### config.mk
export PLATFORM = asap7
export DESIGN_NAME = uart_fifo
export DESIGN_NICKNAME = d
export VERILOG_FILES = /design/src/rtl/uart_fifo.sv
export SDC_FILE = /design/constraint.sdc
export NUM_CORES = 1
export LEC_CHECK = 0
export BUFFER_PORTS_ARGS = -buffer_cell BUFx3_ASAP7_75t_R
export CORE_ASPECT_RATIO = 1.75
export CORE_MARGIN = 1
export CORE_UTILIZATION = 41
export CORNER = WC
export DETAILED_ROUTE_END_ITERATION = 7
export PLACE_DENSITY_LB_ADDON = 0.2
export SYNTH_ARGS = -nofsm -noshare
export SYNTH_HDL_FRONTEND = slang
export SYNTH_SLANG_ARGS = --single-unit
### constraint.sdc
# times in ps, capacitances in fF
create_clock -name clk -period 1410 [get_ports clk]
set_clock_uncertainty 20 [all_clocks]
set_input_delay 211.5 -clock clk [delete_from_list [all_inputs] [get_ports clk]]
set_output_delay 211.5 -clock clk [all_outputs]
set_load 1 [all_outputs]
### src/rtl/uart_fifo.sv
// rtl/uart_fifo.sv - memory-mapped UART with TX/RX FIFOs, optional parity and runtime baud divisor
module uart_fifo #(
    parameter int                   DATA_BITS   = 8,
    parameter int                   FIFO_DEPTH  = 4,
    parameter int                   DIV_WIDTH   = 16,
    parameter logic [DIV_WIDTH-1:0] DEFAULT_DIV = 16'd434
) (
    input  logic        clk,
    input  logic        reset,
    input  logic        WE,
    input  logic        RE,
    input  logic [31:0] addr,
    input  logic [31:0] WD,
    input  logic        rxd,
    output logic        txd,
    output logic [31:0] RD,
    output logic        interrupt
);
    localparam int                   AW       = $clog2(FIFO_DEPTH);
    localparam logic [DIV_WIDTH-1:0] DIV_ONE  = 1;
    localparam logic [DIV_WIDTH-1:0] DIV_MIN  = 2;
    localparam logic [2:0]           LAST_BIT = 3'(DATA_BITS - 1);

    typedef enum logic [2:0] {S_IDLE, S_START, S_DATA, S_PARITY, S_STOP} state_t;

    logic [5:0]           ctrl_q, ctrl_d;
    logic [DIV_WIDTH-1:0] div_q, div_d;
    logic [DATA_BITS-1:0] tx_mem [FIFO_DEPTH];
    logic [DATA_BITS-1:0] rx_mem [FIFO_DEPTH];
    logic [AW:0]          tx_wp_q, tx_wp_d, tx_rp_q, tx_rp_d;
    logic [AW:0]          rx_wp_q, rx_wp_d, rx_rp_q, rx_rp_d;
    state_t               tx_state_q, tx_state_d, rx_state_q, rx_state_d;
    logic [DIV_WIDTH-1:0] tx_cnt_q, tx_cnt_d, tx_div_q, tx_div_d;
    logic [DIV_WIDTH-1:0] rx_cnt_q, rx_cnt_d, rx_div_q, rx_div_d;
    logic [2:0]           tx_bit_q, tx_bit_d, rx_bit_q, rx_bit_d;
    logic [DATA_BITS-1:0] tx_shift_q, tx_shift_d, rx_shift_q, rx_shift_d;
    logic                 tx_par_en_q, tx_par_en_d, tx_par_bit_q, tx_par_bit_d;
    logic                 rx_par_en_q, rx_par_en_d, rx_par_odd_q, rx_par_odd_d;
    logic                 txd_q, txd_d;
    logic [2:0]           rx_sync_q, rx_sync_d;
    logic                 ovr_q, ovr_d, ferr_q, ferr_d, perr_q, perr_d;
    logic                 irq_q, irq_d;

    logic [1:0] sel;
    logic       tx_empty, tx_full, rx_empty, rx_full, tx_busy;
    logic       tx_push, tx_load, rx_push, rx_pop, rx_store;
    logic       rx_line, rx_fall, ferr_set, perr_set;
    logic       unused_bits;

    assign sel      = addr[3:2];
    assign tx_empty = (tx_wp_q == tx_rp_q);
    assign tx_full  = (tx_wp_q[AW] != tx_rp_q[AW]) && (tx_wp_q[AW-1:0] == tx_rp_q[AW-1:0]);
    assign rx_empty = (rx_wp_q == rx_rp_q);
    assign rx_full  = (rx_wp_q[AW] != rx_rp_q[AW]) && (rx_wp_q[AW-1:0] == rx_rp_q[AW-1:0]);
    assign tx_busy  = (tx_state_q != S_IDLE);
    assign rx_pop   = RE && (sel == 2'd0) && !rx_empty;
    assign rx_store = rx_push && (!rx_full || rx_pop);
    assign rx_line  = rx_sync_q[1];
    assign rx_fall  = rx_sync_q[2] & ~rx_sync_q[1];
    assign txd       = txd_q;
    assign interrupt = irq_q;
    assign unused_bits = ^{addr[31:4], addr[1:0], WD};

    always_ff @(posedge clk) begin
        if (tx_push)  tx_mem[tx_wp_q[AW-1:0]] <= WD[DATA_BITS-1:0];
        if (rx_store) rx_mem[rx_wp_q[AW-1:0]] <= rx_shift_q;
    end

    // TX: a load happens from IDLE or at the end of STOP, which chains frames without a gap
    always_comb begin
        tx_state_d   = tx_state_q;
        tx_cnt_d     = tx_cnt_q;
        tx_div_d     = tx_div_q;
        tx_bit_d     = tx_bit_q;
        tx_shift_d   = tx_shift_q;
        tx_par_en_d  = tx_par_en_q;
        tx_par_bit_d = tx_par_bit_q;
        tx_load      = 1'b0;
        if (tx_state_q == S_IDLE) begin
            tx_load = !tx_empty;
        end else if (tx_cnt_q == tx_div_q - DIV_ONE) begin
            tx_cnt_d = '0;
            tx_div_d = div_q;
            case (tx_state_q)
                S_START: begin
                    tx_state_d = S_DATA;
                    tx_bit_d   = '0;
                end
                S_DATA: begin
                    tx_shift_d = tx_shift_q >> 1;
                    tx_bit_d   = tx_bit_q + 3'd1;
                    if (tx_bit_q == LAST_BIT) tx_state_d = tx_par_en_q ? S_PARITY : S_STOP;
                end
                S_PARITY: tx_state_d = S_STOP;
                default: begin
                    tx_state_d = S_IDLE;
                    tx_load    = !tx_empty;
                end
            endcase
        end else begin
            tx_cnt_d = tx_cnt_q + DIV_ONE;
        end
        if (tx_load) begin
            tx_state_d   = S_START;
            tx_cnt_d     = '0;
            tx_div_d     = div_q;
            tx_shift_d   = tx_mem[tx_rp_q[AW-1:0]];
            tx_par_en_d  = ctrl_q[0];
            tx_par_bit_d = (^tx_mem[tx_rp_q[AW-1:0]]) ^ ctrl_q[1];
        end
        tx_push = WE && (sel == 2'd0) && (!tx_full || tx_load);
        tx_wp_d = tx_wp_q + {{AW{1'b0}}, tx_push};
        tx_rp_d = tx_rp_q + {{AW{1'b0}}, tx_load};
        case (tx_state_q)
            S_START:  txd_d = 1'b0;
            S_DATA:   txd_d = tx_shift_q[0];
            S_PARITY: txd_d = tx_par_bit_q;
            default:  txd_d = 1'b1;
        endcase
    end

    always_comb begin
        rx_sync_d    = {rx_sync_q[1:0], ctrl_q[5] ? txd_q : rxd};
        rx_state_d   = rx_state_q;
        rx_cnt_d     = rx_cnt_q;
        rx_div_d     = rx_div_q;
        rx_bit_d     = rx_bit_q;
        rx_shift_d   = rx_shift_q;
        rx_par_en_d  = rx_par_en_q;
        rx_par_odd_d = rx_par_odd_q;
        rx_push      = 1'b0;
        ferr_set     = 1'b0;
        perr_set     = 1'b0;
        case (rx_state_q)
            S_IDLE: begin
                if (rx_fall) begin
                    rx_state_d   = S_START;
                    rx_cnt_d     = '0;
                    rx_div_d     = div_q;
                    rx_par_en_d  = ctrl_q[0];
                    rx_par_odd_d = ctrl_q[1];
                end
            end
            S_START: begin
                if (rx_cnt_q == (rx_div_q >> 1) - DIV_ONE) begin
                    rx_cnt_d   = '0;
                    rx_div_d   = div_q;
                    rx_bit_d   = '0;
                    rx_state_d = rx_line ? S_IDLE : S_DATA;
                end else begin
                    rx_cnt_d = rx_cnt_q + DIV_ONE;
                end
            end
            default: begin
                if (rx_cnt_q == rx_div_q - DIV_ONE) begin
                    rx_cnt_d = '0;
                    rx_div_d = div_q;
                    case (rx_state_q)
                        S_DATA: begin
                            rx_shift_d = {rx_line, rx_shift_q[DATA_BITS-1:1]};
                            rx_bit_d   = rx_bit_q + 3'd1;
                            if (rx_bit_q == LAST_BIT) rx_state_d = rx_par_en_q ? S_PARITY : S_STOP;
                        end
                        S_PARITY: begin
                            perr_set   = (^rx_shift_q) ^ rx_line ^ rx_par_odd_q;
                            rx_state_d = S_STOP;
                        end
                        default: begin
                            rx_push    = 1'b1;
                            ferr_set   = !rx_line;
                            rx_state_d = S_IDLE;
                        end
                    endcase
                end else begin
                    rx_cnt_d = rx_cnt_q + DIV_ONE;
                end
            end
        endcase
        rx_wp_d = rx_wp_q + {{AW{1'b0}}, rx_store};
        rx_rp_d = rx_rp_q + {{AW{1'b0}}, rx_pop};
    end

    // A new error event in the same cycle as a STATUS read wins over the clear
    always_comb begin
        ctrl_d = ctrl_q;
        div_d  = div_q;
        if (WE && sel == 2'd2) ctrl_d = WD[5:0];
        if (WE && sel == 2'd3) div_d = (WD[DIV_WIDTH-1:0] < DIV_MIN) ? DIV_MIN : WD[DIV_WIDTH-1:0];
        ovr_d  = ovr_q;
        ferr_d = ferr_q;
        perr_d = perr_q;
        if (RE && sel == 2'd1) begin
            ovr_d  = 1'b0;
            ferr_d = 1'b0;
            perr_d = 1'b0;
        end
        if (rx_push && !rx_store) ovr_d = 1'b1;
        if (ferr_set) ferr_d = 1'b1;
        if (perr_set) perr_d = 1'b1;
        irq_d = (ctrl_q[2] & !rx_empty) | (ctrl_q[3] & tx_empty & !tx_busy)
              | (ctrl_q[4] & (ovr_q | ferr_q | perr_q));
    end

    always_comb begin
        RD = '0;
        case (sel)
            2'd0:    if (!rx_empty) RD[DATA_BITS-1:0] = rx_mem[rx_rp_q[AW-1:0]];
            2'd1:    RD[7:0] = {tx_busy, perr_q, ferr_q, ovr_q, tx_full, tx_empty, rx_full, !rx_empty};
            2'd2:    RD[5:0] = ctrl_q;
            default: RD[DIV_WIDTH-1:0] = div_q;
        endcase
    end

    always_ff @(posedge clk or negedge reset) begin
        if (!reset) begin
            ctrl_q       <= '0;
            div_q        <= DEFAULT_DIV;
            tx_wp_q      <= '0;
            tx_rp_q      <= '0;
            rx_wp_q      <= '0;
            rx_rp_q      <= '0;
            tx_state_q   <= S_IDLE;
            rx_state_q   <= S_IDLE;
            tx_cnt_q     <= '0;
            tx_div_q     <= DEFAULT_DIV;
            rx_cnt_q     <= '0;
            rx_div_q     <= DEFAULT_DIV;
            tx_bit_q     <= '0;
            rx_bit_q     <= '0;
            tx_shift_q   <= '0;
            rx_shift_q   <= '0;
            tx_par_en_q  <= 1'b0;
            tx_par_bit_q <= 1'b0;
            rx_par_en_q  <= 1'b0;
            rx_par_odd_q <= 1'b0;
            txd_q        <= 1'b1;
            rx_sync_q    <= 3'b111;
            ovr_q        <= 1'b0;
            ferr_q       <= 1'b0;
            perr_q       <= 1'b0;
            irq_q        <= 1'b0;
        end else begin
            ctrl_q       <= ctrl_d;
            div_q        <= div_d;
            tx_wp_q      <= tx_wp_d;
            tx_rp_q      <= tx_rp_d;
            rx_wp_q      <= rx_wp_d;
            rx_rp_q      <= rx_rp_d;
            tx_state_q   <= tx_state_d;
            rx_state_q   <= rx_state_d;
            tx_cnt_q     <= tx_cnt_d;
            tx_div_q     <= tx_div_d;
            rx_cnt_q     <= rx_cnt_d;
            rx_div_q     <= rx_div_d;
            tx_bit_q     <= tx_bit_d;
            rx_bit_q     <= rx_bit_d;
            tx_shift_q   <= tx_shift_d;
            rx_shift_q   <= rx_shift_d;
            tx_par_en_q  <= tx_par_en_d;
            tx_par_bit_q <= tx_par_bit_d;
            rx_par_en_q  <= rx_par_en_d;
            rx_par_odd_q <= rx_par_odd_d;
            txd_q        <= txd_d;
            rx_sync_q    <= rx_sync_d;
            ovr_q        <= ovr_d;
            ferr_q       <= ferr_d;
            perr_q       <= perr_d;
            irq_q        <= irq_d;
        end
    end
endmodule

==> run summary, run 1 <==
outcome - finished clean
Netlist Area Pre-Place - 178 um^2
Logic pwr share - 45.8%
commonest cells after routing, fill and taps aside - DFFASRHQNx1, TIEHIx1, INVx1
Buf/Inv on CP - 2
synth unique cells - 43
clock sink count - 202
post-cts hold buffer count - 0
Hold Path Class - reg -> reg
drt drc - 0
area delta synth->final - 7.73%
pin count of the biggest net entering global routing - 76
Hold Slack - 51.7 ps
largest area contributor in the netlist - DFFASRHQNx1
global-route wire length before repair - 5760 um
Startpoint Class - register
Via density - 7.20
ANT nets after route - 0
Async S/R FF share, synth - 68.3%
Worst path top cell family by delay - simple AND/OR/NAND/NOR gates
Setup CP Type - reg -> reg
clock buffer count from CTS - 13
Rows - 101
Psw - 222 uW
Iter 0 DRT Violations - 218
Skew-Pair Late Insertion Delay - 113 ps
DP Wirelength - 2740 um
placed insts - 1604
CP max FO - 31
Sequential Power Share - 38.2%
Final Hold Viols - 0
WL final - 3720 um
Final Util - 44.8%
XOR/XNOR Fraction of Synth Area - 9.03%
clock power share - 16.0%
clock-pin slew on the worst setup and hold paths - 25 ps
Synth Register Bits - 202
core area - 427 um^2
Longest Clk Path Bufs - 3
post_cts resized - 0
share of cells above drive strength 1 - 25.4%
P_int - 399 uW
Tot GR Track Use - 8.42%
Highest Clock Rate - 1030 MHz
CTS H-tree lvls - 1
CP required - 1488 ps
Yosys top cell area share - 29.4%
Critical Path AT - 1051 ps
simple-gate area share of the yosys netlist - 24.6%
Max Cap Viol - 0
Compound-Gate Fraction of Synth Area - 18.9%
Die Y - 29.5 um
cells taking the most area after synthesis - DFFASRHQNx1, DFFHQNx1, XNOR2x2
GP Congestion - 0.555
static power due to leakage - 1930 nW
min Tclk post-route - 973 ps
die area - 524 um^2
n_diodes - 0
Slew Limit Headroom - 18.7%
Placed Area - 187 um^2
number of I/O port buffers - 40
worst reg2reg path depth - 10
vias in the first global route - 10600
Setup Fix Bufs, Post-CTS - 0
sw frac - 35.6%
Finish-stage setup viols - 0
Finished Layout Cells - 1625
worst-case vdd ir drop - 1.33 mV
adder-cell area share of the yosys netlist - 0%
GRT overflow - 0
critical path depth in cells - 10
Worst setup EP type - register
crit share post-route - 69.0%
power density cells - 3260 nW/um^2
slowest cell delay on critical path - 170 ps
slew at the pin closest to its max-slew limit - 260 ps
RSZ-0062 raised after global routing - false
Die W - 17.7 um
# fillers - 2210
Initial Util - 41.6%
CTS tree - built
most common flop cell mapped by yosys - DFFASRHQNx1
Nets - 1486
max-slew violation count - 0
DRT Pass-1 Iters - 4
Min-Delay Path Depth - 1
routed len/inst - 2.29 um
Yosys Warn Count - 1
I/O Pins - 103
main combinational cell family by area after synthesis - simple AND/OR/NAND/NOR gates
Seq/Total Area, Yosys - 39.9%
clock root cell - BUFx8
Mapped Cells - 1300
syn_area_per_cell - 0.137 um^2
via count - 11700
CP cell instances - AND5x2 -> AND5x2 -> NOR3x1 -> OR5x1 -> OR5x1 -> AOI22x1 -> BUFx2 -> NAND2x1 -> BUFx2 -> AND2x2
Critical-path top delay cell - DFFASRHQNx1
Setup TNS - 0 ps
design area - 191 um^2
## routing by layer
metal | wire [um] | vias up | GRT usage, % | part of all wire (%)
M1 | - | 4485 | - | -
M4 | 221 | 32 | 1.05 | 5.9
M6 | 0 | 0 | 0 | 0
M2 | 1410 | 6731 | 18.8 | 38
M3 | 2040 | 445 | 19.3 | 55
M7 | 0 | - | 0 | 0
M5 | 52 | 0 | 1.33 | 1.4
## registers in the layout (all words and copies together), names as in the netlist, 6 cells and up
name	count
rx_mem	32
tx_div_q	16
tx_shift_q	8
ctrl_q	6
tx_mem	32
rx_div_q	16
tx_cnt_q	16
rx_shift_q	8
div_q	16
rx_cnt_q	16
## power groups by stage
stage,Clock [mW],Sequential (mW),Combinational (mW)
finish,0.0999,0.238,0.285
global placement,0,0.241,0.282
floorplan,0,0.216,0.278
detailed placement,0,0.242,0.284
CTS,0.102,0.239,0.285
global route,0.105,0.242,0.298
## final cells by class
| class | count | area (um^2) | area share [%] |
|---|---|---|---|
| clock inverter | 4 | 0.335 | 0.175 |
| timing repair buffer | 46 | 4.08 | 2.13 |
| clock buffer | 17 | 4.42 | 2.31 |
| sequential | 202 | 71.0 | 37.1 |
| multi-input combinational | 870 | 93.3 | 48.7 |
| tap | 202 | 5.89 | 3.08 |
| tie | 154 | 6.74 | 3.52 |
| inverter | 130 | 5.69 | 2.97 |
## Yosys cell counts (6+ instances only)
cell type,instances
DFFASRHQNx1,138
INVx1,130
AO21x1,90
AND3x1,88
BUFx2,82
NAND2x1,81
XNOR2x2,73
OA21x2,70
AOI21x1,69
DFFHQNx1,64
NOR2x1,62
OR3x1,59
AND2x2,52
OA211x2,31
AND4x1,29
XOR2x2,27
OAI21x1,25
OR2x2,22
AND5x1,20
OR4x1,12
OR5x1,12
AND2x4,7
BUFx6f,6
NAND3x1,6
NOR3x1,6
## per-stage QoR
| stage | worst slack, ps | power, mW |
|---|---|---|
| 2_1_floorplan | 715 | 0.494 |
| 3_3_place_gp | 460 | 0.524 |
| 3_5_place_dp | 457 | 0.526 |
| 4_1_cts | 452 | 0.626 |
| 5_1_grt | 412 | 0.645 |
| 6_report | 437 | 0.623 |
## path summary, 6_finish.rpt
path / start / to / slack [ps]
max in group asynchronous: reset / div_q[1] / 1005
setup reg to reg: rx_div_q[7] / rx_cnt_q[15] / 437
setup / recovery: rx_div_q[7] / rx_cnt_q[15] / 437
min in group asynchronous: reset / rx_shift_q[4] / 77
hold / removal: rx_sync_q[0] / rx_sync_q[1] / 52
hold reg to reg: rx_sync_q[0] / rx_sync_q[1] / 52
## logic make-up (layout without fill, tap and decap cells)
| group | count (synthesis) | in the layout |
|---|---|---|
| other | 2 | 154 |
| AOI/OAI and AO/OA | 310 | 310 |
| and+or+nand+nor | 460 | 460 |
| xor gates and xnor gates | 100 | 100 |
| buffers and inverters | 226 | 197 |
| DFF | 202 | 202 |
No activity file was read; power rests on OpenSTA's default activity.
==> inputs of run 2 (changes only) <==
==> constraint.sdc (replaced) <==
# times in ps, capacitances in fF
create_clock -name clk -period 910 [get_ports clk]
set_clock_uncertainty 20 [all_clocks]
set_input_delay 136.5 -clock clk [delete_from_list [all_inputs] [get_ports clk]]
set_output_delay 136.5 -clock clk [all_outputs]
set_load 1 [all_outputs]
==> run summary, run 2 (synthesis gave the netlist of run 1 again) <==
outcome - finished clean (unchanged)
Finish-stage setup viols - 0 (unchanged)
DP Wirelength - 2860 um (was 2740 um)
Hold Path Class - in -> async (was reg -> reg)
Setup CP Type - reg -> reg (unchanged)
commonest cells after routing, fill and taps aside - DFFASRHQNx1, TIEHIx1, INVx1 (unchanged)
clock sink count - 202 (unchanged)
Psw - 346 uW (was 222 uW)
Placed Area - 188 um^2 (was 187 um^2)
worst-case vdd ir drop - 1.91 mV (was 1.33 mV)
Longest Clk Path Bufs - 3 (unchanged)
global-route wire length before repair - 5820 um (was 5760 um)
Iter 0 DRT Violations - 197 (was 218)
crit share post-route - 90.7% (was 69.0%)
wire length on M4 - 222 um (was 221 um)
Nets - 1512 (was 1486)
CP max FO - 15 (was 31)
CP cell instances - AND4x2 -> AND5x2 -> NOR3x1 -> OR5x1 -> OR5x1 -> OR5x1 -> XOR2x2 (was AND5x2 -> AND5x2 -> NOR3x1 -> OR5x1 -> OR5x1 -> AOI22x1 -> BUFx2 -> NAND2x1 -> BUFx2 -> AND2x2)
drt drc - 0 (unchanged)
Critical Path AT - 885 ps (was 1051 ps)
routed len/inst - 2.25 um (was 2.29 um)
CTS H-tree lvls - 1 (unchanged)
via count - 11800 (was 11700)
clock-pin slew on the worst setup and hold paths - 24 ps (was 25 ps)
CTS tree - built (unchanged)
power density cells - 4990 nW/um^2 (was 3260 nW/um^2)
RSZ-0062 raised after global routing - false (unchanged)
total chip power - 964 uW (was 623 uW)
slowest cell delay on critical path - 145 ps (was 170 ps)
share of cells above drive strength 1 - 26.7% (was 25.4%)
Critical-path top delay cell - OR5x1 (was DFFASRHQNx1)
clock root cell - BUFx8 (unchanged)
number of I/O port buffers - 40 (unchanged)
n_diodes - 0 (unchanged)
Setup TNS - 0 ps (unchanged)
core area - 427 um^2 (unchanged)
Highest Clock Rate - 1210 MHz (was 1030 MHz)
Logic pwr share - 48.3% (was 45.8%)
static power due to leakage - 1960 nW (was 1930 nW)
worst reg2reg path depth - 7 (was 10)
Worst R2R End - rx_wp_q[2] (was rx_cnt_q[15])
ANT nets after route - 0 (unchanged)
Worst setup EP type - register (unchanged)
M3 WL post-DR - 2050 um (was 2040 um)
Initial Util - 41.6% (unchanged)
P_int - 616 uW (was 399 uW)
slew at the pin closest to its max-slew limit - 232 ps (was 260 ps)
Final Util - 45.3% (was 44.8%)
wl on M2 - 1410 um (about the same)
Sequential Power Share - 36.4% (was 38.2%)
post_cts resized - 0 (unchanged)
DRT Pass-1 Iters - 4 (unchanged)
Buf/Inv on CP - 0 (was 2)
WL final - 3720 um (unchanged)
clock power share - 15.3% (was 16.0%)
design area - 193 um^2 (was 191 um^2)
R2R setup slack - 85 ps (was 437 ps)
Worst path top cell family by delay - simple AND/OR/NAND/NOR gates (unchanged)
max-slew violation count - 0 (unchanged)
Worst path most repeated cell - OR5x1
GP Congestion - 0.564 (was 0.555)
Via density - 7.12 (was 7.20)
die area - 524 um^2 (unchanged)
Reg-to-Reg Start - rx_div_q[3] (was rx_div_q[7])
Rows - 101 (unchanged)
GRT overflow - 0 (unchanged)
Die W - 17.7 um (unchanged)
Max Cap Viol - 0 (unchanged)
min Tclk post-route - 825 ps (was 973 ps)
pin count of the biggest net entering global routing - 59 (was 76)
sw frac - 35.9% (was 35.6%)
I/O Pins - 103 (unchanged)
Skew-Pair Late Insertion Delay - 117 ps (was 113 ps)
CP required - 970 ps (was 1488 ps)
Final Hold Viols - 0 (unchanged)
vias in the first global route - 11100 (was 10600)
area delta synth->final - 8.77% (was 7.73%)
Startpoint Class - register (unchanged)
Tot GR Track Use - 8.46% (was 8.42%)
Die Y - 29.5 um (unchanged)
Slew Limit Headroom - 27.7% (was 18.7%)
clock buffer count from CTS - 13 (unchanged)
[run 2: how the worst max path moves through the flow]
stage	from	endpoint	cells after the start
finish	rx_div_q[3]	rx_wp_q[2]	7
global route	rx_div_q[3]	rx_wp_q[2]	8
CTS	rx_div_q[3]	rx_wp_q[2]	7
detailed placement	rx_div_q[3]	rx_wp_q[2]	7
global placement	rx_div_q[3]	rx_wp_q[2]	7
floorplan	rx_div_q[3]	rx_wp_q[2]	9
[run 2: worst register-to-register path, stage delays in order (launching register included)]
cell and delay, ps:
DFFASRHQNx1 120, AND4x2 117, AND5x2 90, NOR3x1 29, OR5x1 80, OR5x1 109, OR5x1 147, XOR2x2 77
[run 2: per-layer routing]
layer	share of wire, %	vias up	global-route usage, %
M6	0	0	0
M3	55	418	19.5
M7	0	-	0
M5	1.2	0	1.26
M1	-	4538	-
M2	38	6780	18.9
M4	6.0	21	0.974
[run 2: final cells by class]
cell class | instances | area, um^2
fill | 2244 | 234
multi-input combinational | 870 | 93.3
sequential | 202 | 71.0
tie | 154 | 6.74
timing repair buffer | 72 | 5.99
tap | 202 | 5.89
inverter | 130 | 5.69
clock buffer | 16 | 3.97
clock inverter | 6 | 0.729
[run 2: power by group through the flow]
stage	Combinational, mW	Clock (mW)	Sequential, mW
floorplan	0.429	0	0.335
global placement	0.461	0	0.356
detailed placement	0.465	0	0.357
CTS	0.466	0.150	0.352
global route	0.487	0.155	0.357
finish	0.465	0.147	0.351
[run 2: metrics by stage]
stage,setup slack [ps],std cells,hold slack [ps]
final,84.9,1652,22.3
after global routing,68.6,1652,20.6
after CTS,85.9,1651,3.54
after detailed placement,98.3,1629,50.3
after global placement,101,1629,49.9
after floorplan,215,1452,47.2
[run 2: repair_timing]
item / CTS / global route
hold endpoints to repair: 0 / 1
hold buffers: 0 / 1
setup buffers: 0 / 0
==> inputs of run 3 (changes only) <==
--- a/config.mk
+++ b/config.mk
@@ -5,6 +5,7 @@
 export SDC_FILE = /design/constraint.sdc
 export NUM_CORES = 1
 export LEC_CHECK = 0
+export ABC_AREA = 1
 export BUFFER_PORTS_ARGS = -buffer_cell BUFx3_ASAP7_75t_R
 export CORE_ASPECT_RATIO = 1.75
 export CORE_MARGIN = 1
@@ -15,3 +16,4 @@
 export SYNTH_ARGS = -nofsm -noshare
 export SYNTH_HDL_FRONTEND = slang
 export SYNTH_SLANG_ARGS = --single-unit
+export TNS_END_PERCENT = 20
==> constraint.sdc (replaced) <==
# times in ps, capacitances in fF
create_clock -name clk -period 990 [get_ports clk]
set_clock_uncertainty 20 [all_clocks]
set_input_delay 148.5 -clock clk [delete_from_list [all_inputs] [get_ports clk]]
set_output_delay 148.5 -clock clk [all_outputs]
set_load 1 [all_outputs]
==> run summary, run 3 <==
GP Congestion - 0.590 (was 0.564)
Worst path top cell family by delay - simple AND/OR/NAND/NOR gates (unchanged)
worst-case vdd ir drop - 1.46 mV (was 1.91 mV)
core area - 480 um^2 (was 427 um^2)
Yosys top cell area share - 26.3% (was 29.4%)
CP cell instances - NAND2x2 -> NOR2x2 -> NAND2x2 -> NOR2x1 -> XOR2x2 -> XOR2x2 -> NAND2x1 -> OR3x1 -> AOI21x1 -> BUFx5 -> OA21x2 (was AND4x2 -> AND5x2 -> NOR3x1 -> OR5x1 -> OR5x1 -> OR5x1 -> XOR2x2)
power density cells - 3430 nW/um^2 (was 4990 nW/um^2)
largest area contributor in the netlist - DFFASRHQNx1 (unchanged)
RSZ-0062 raised after global routing - false (unchanged)
Placed Area - 209 um^2 (was 188 um^2)
number of I/O port buffers - 40 (unchanged)
I/O Pins - 103 (unchanged)
Finished Layout Cells - 1857 (was 1652)
Max Cap Viol - 0 (unchanged)
CP max FO - 32 (was 15)
most common flop cell mapped by yosys - DFFASRHQNx1 (unchanged)
static power due to leakage - 2180 nW (was 1960 nW)
post-cts hold buffer count - 0 (unchanged)
Setup CP Type - reg -> reg (unchanged)
Setup Fix Bufs, Post-CTS - 0 (unchanged)
Tot GR Track Use - 8.15% (was 8.46%)
min Tclk post-route - 833 ps (was 825 ps)
slowest cell delay on critical path - 156 ps (was 145 ps)
clock-pin slew on the worst setup and hold paths - 24 ps (about the same)
post_cts resized - 0 (unchanged)
Async S/R FF share, synth - 68.3% (unchanged)
Synth Register Bits - 202 (unchanged)
Via density - 6.62 (was 7.12)
Startpoint Class - register (unchanged)
drt drc - 0 (unchanged)
Longest Clk Path Bufs - 3 (unchanged)
n_diodes - 0 (unchanged)
clock buffer count from CTS - 13 (unchanged)
total chip power - 734 uW (was 964 uW)
die area - 581 um^2 (was 524 um^2)
outcome - finished clean (unchanged)
global-route wire length before repair - 6090 um (was 5820 um)
share of cells above drive strength 1 - 17.5% (was 26.7%)
list of most frequent post-synthesis cells - INVx1, NAND2x1, DFFASRHQNx1, NOR2x1, OAI21x1 (was DFFASRHQNx1, INVx1, AO21x1)
wire length on M4 - 190 um (was 222 um)
Hold Path Class - in -> async (unchanged)
Slew Limit Headroom - 24.8% (was 27.7%)
count leader, synth - INVx1 (was DFFASRHQNx1)
Hold Slack - 20.9 ps (was 22.3 ps)
Buf/Inv on CP - 1 (was 0)
Die Y - 31.2 um (was 29.5 um)
pin count of the biggest net entering global routing - 71 (was 59)
Finish-stage setup viols - 0 (unchanged)
Die W - 18.7 um (was 17.7 um)
Iter 0 DRT Violations - 179 (was 197)
syn_area_per_cell - 0.133 um^2 (was 0.137 um^2)
Netlist Area Pre-Place - 199 um^2 (was 178 um^2)
slew at the pin closest to its max-slew limit - 241 ps (was 232 ps)
cells taking the most area after synthesis - DFFASRHQNx1, DFFHQNx1, NAND2x1 (was DFFASRHQNx1, DFFHQNx1, XNOR2x2)
Nets - 1706 (was 1512)
Final Util - 44.6% (was 45.3%)
Setup TNS - 0 ps (unchanged)
clock root cell - BUFx8 (unchanged)
CP required - 1050 ps (was 970 ps)
area delta synth->final - 7.57% (was 8.77%)
Placement Setup Slack - 165 ps (was 98.3 ps)
routed len/inst - 2.10 um (was 2.25 um)
CP startpoint - tx_div_q[1] (was rx_div_q[3])
Worst setup EP type - register (unchanged)
Seq/Total Area, Yosys - 35.6% (was 39.9%)
Rows - 107 (was 101)
max-slew violation count - 0 (unchanged)
M3 WL post-DR - 2250 um (was 2050 um)
R2R setup slack - 157 ps (was 85 ps)
Worst R2R End - tx_div_q[6] (was rx_wp_q[2])
WL final - 3910 um (was 3720 um)
worst reg2reg path depth - 11 (was 7)
crit share post-route - 84.1% (was 90.7%)
Final Worst Setup Slack - 157 ps (was 84.9 ps)
DP Wirelength - 3040 um (was 2860 um)
wl on M2 - 1410 um (about the same)
Initial Util - 41.5% (was 41.6%)
CTS H-tree lvls - 1 (unchanged)
via count - 12300 (was 11800)
Critical Path AT - 892 ps (was 885 ps)
Reg-to-Reg Start - tx_div_q[1] (was rx_div_q[3])
vias in the first global route - 11600 (was 11100)
design area - 214 um^2 (was 193 um^2)
most common cell after layout, fill and taps aside - INVx1
synth unique cells - 47 (was 43)
DRT Pass-1 Iters - 4 (unchanged)
clock sink count - 202 (unchanged)
Highest Clock Rate - 1200 MHz (was 1210 MHz)
Critical-path top delay cell - DFFASRHQNx1 (was OR5x1)
CTS tree - built (unchanged)
Mapped Cells - 1498 (was 1300)
commonest cells after routing, fill and taps aside - INVx1, NAND2x1, NOR2x1, DFFASRHQNx1, TIEHIx1 (was DFFASRHQNx1, TIEHIx1, INVx1)
Yosys Warn Count - 1 (unchanged)
GRT overflow - 0 (unchanged)
placed insts - 1836 (was 1629)
Skew-Pair Late Insertion Delay - 115 ps (was 117 ps)
Final Hold Viols - 0 (unchanged)
ANT nets after route - 0 (unchanged)
## run 3: metal layers
metal	track usage [%]	part of all wire, %	up-vias
M5	1.28	1.5	0
M2	17.2	36	7032
M6	0	0	0
M4	0.969	4.9	40
M1	-	-	4871
M7	0	0	-
M3	19.5	58	356
## run 3: how the worst max path moves through the flow
| stage | cells past startpoint | slack (ps) | endpoint |
|---|---|---|---|
| floorplan | 13 | 326 | rx_wp_q[2] |
| global placement | 11 | 169 | tx_div_q[6] |
| detailed placement | 11 | 165 | tx_div_q[6] |
| CTS | 11 | 154 | tx_div_q[6] |
| global route | 11 | 128 | tx_div_q[7] |
| finish | 11 | 157 | tx_div_q[6] |
## run 3: power by group
part	switching [mW]	total [mW]	internal (mW)
Clock	0.0689	0.147	0.0777
Combinational	0.182	0.333	0.150
Sequential	0.0418	0.254	0.212
## run 3: cell families after synthesis
group                     count (synthesis)  synth area share (%)
AOI/OAI and AO/OA                       334                  18.0
buffers and inverters                   301                  8.63
other                                     2                0.0439
xor gates and xnor gates                109                  8.80
DFF                                     202                  35.6
and+or+nand+nor                         550                  28.9
## run 3: area by class of cell
class	count	area (um^2)
Sequential cell	202	71.0
Inverter	221	9.78
Multi-Input combinational cell	993	111
Clock inverter	4	0.452
Timing Repair Buffer	52	4.59
Tap cell	214	6.24
Clock buffer	17	4.55
Fill cell	2520	266
Tie cell	154	6.74
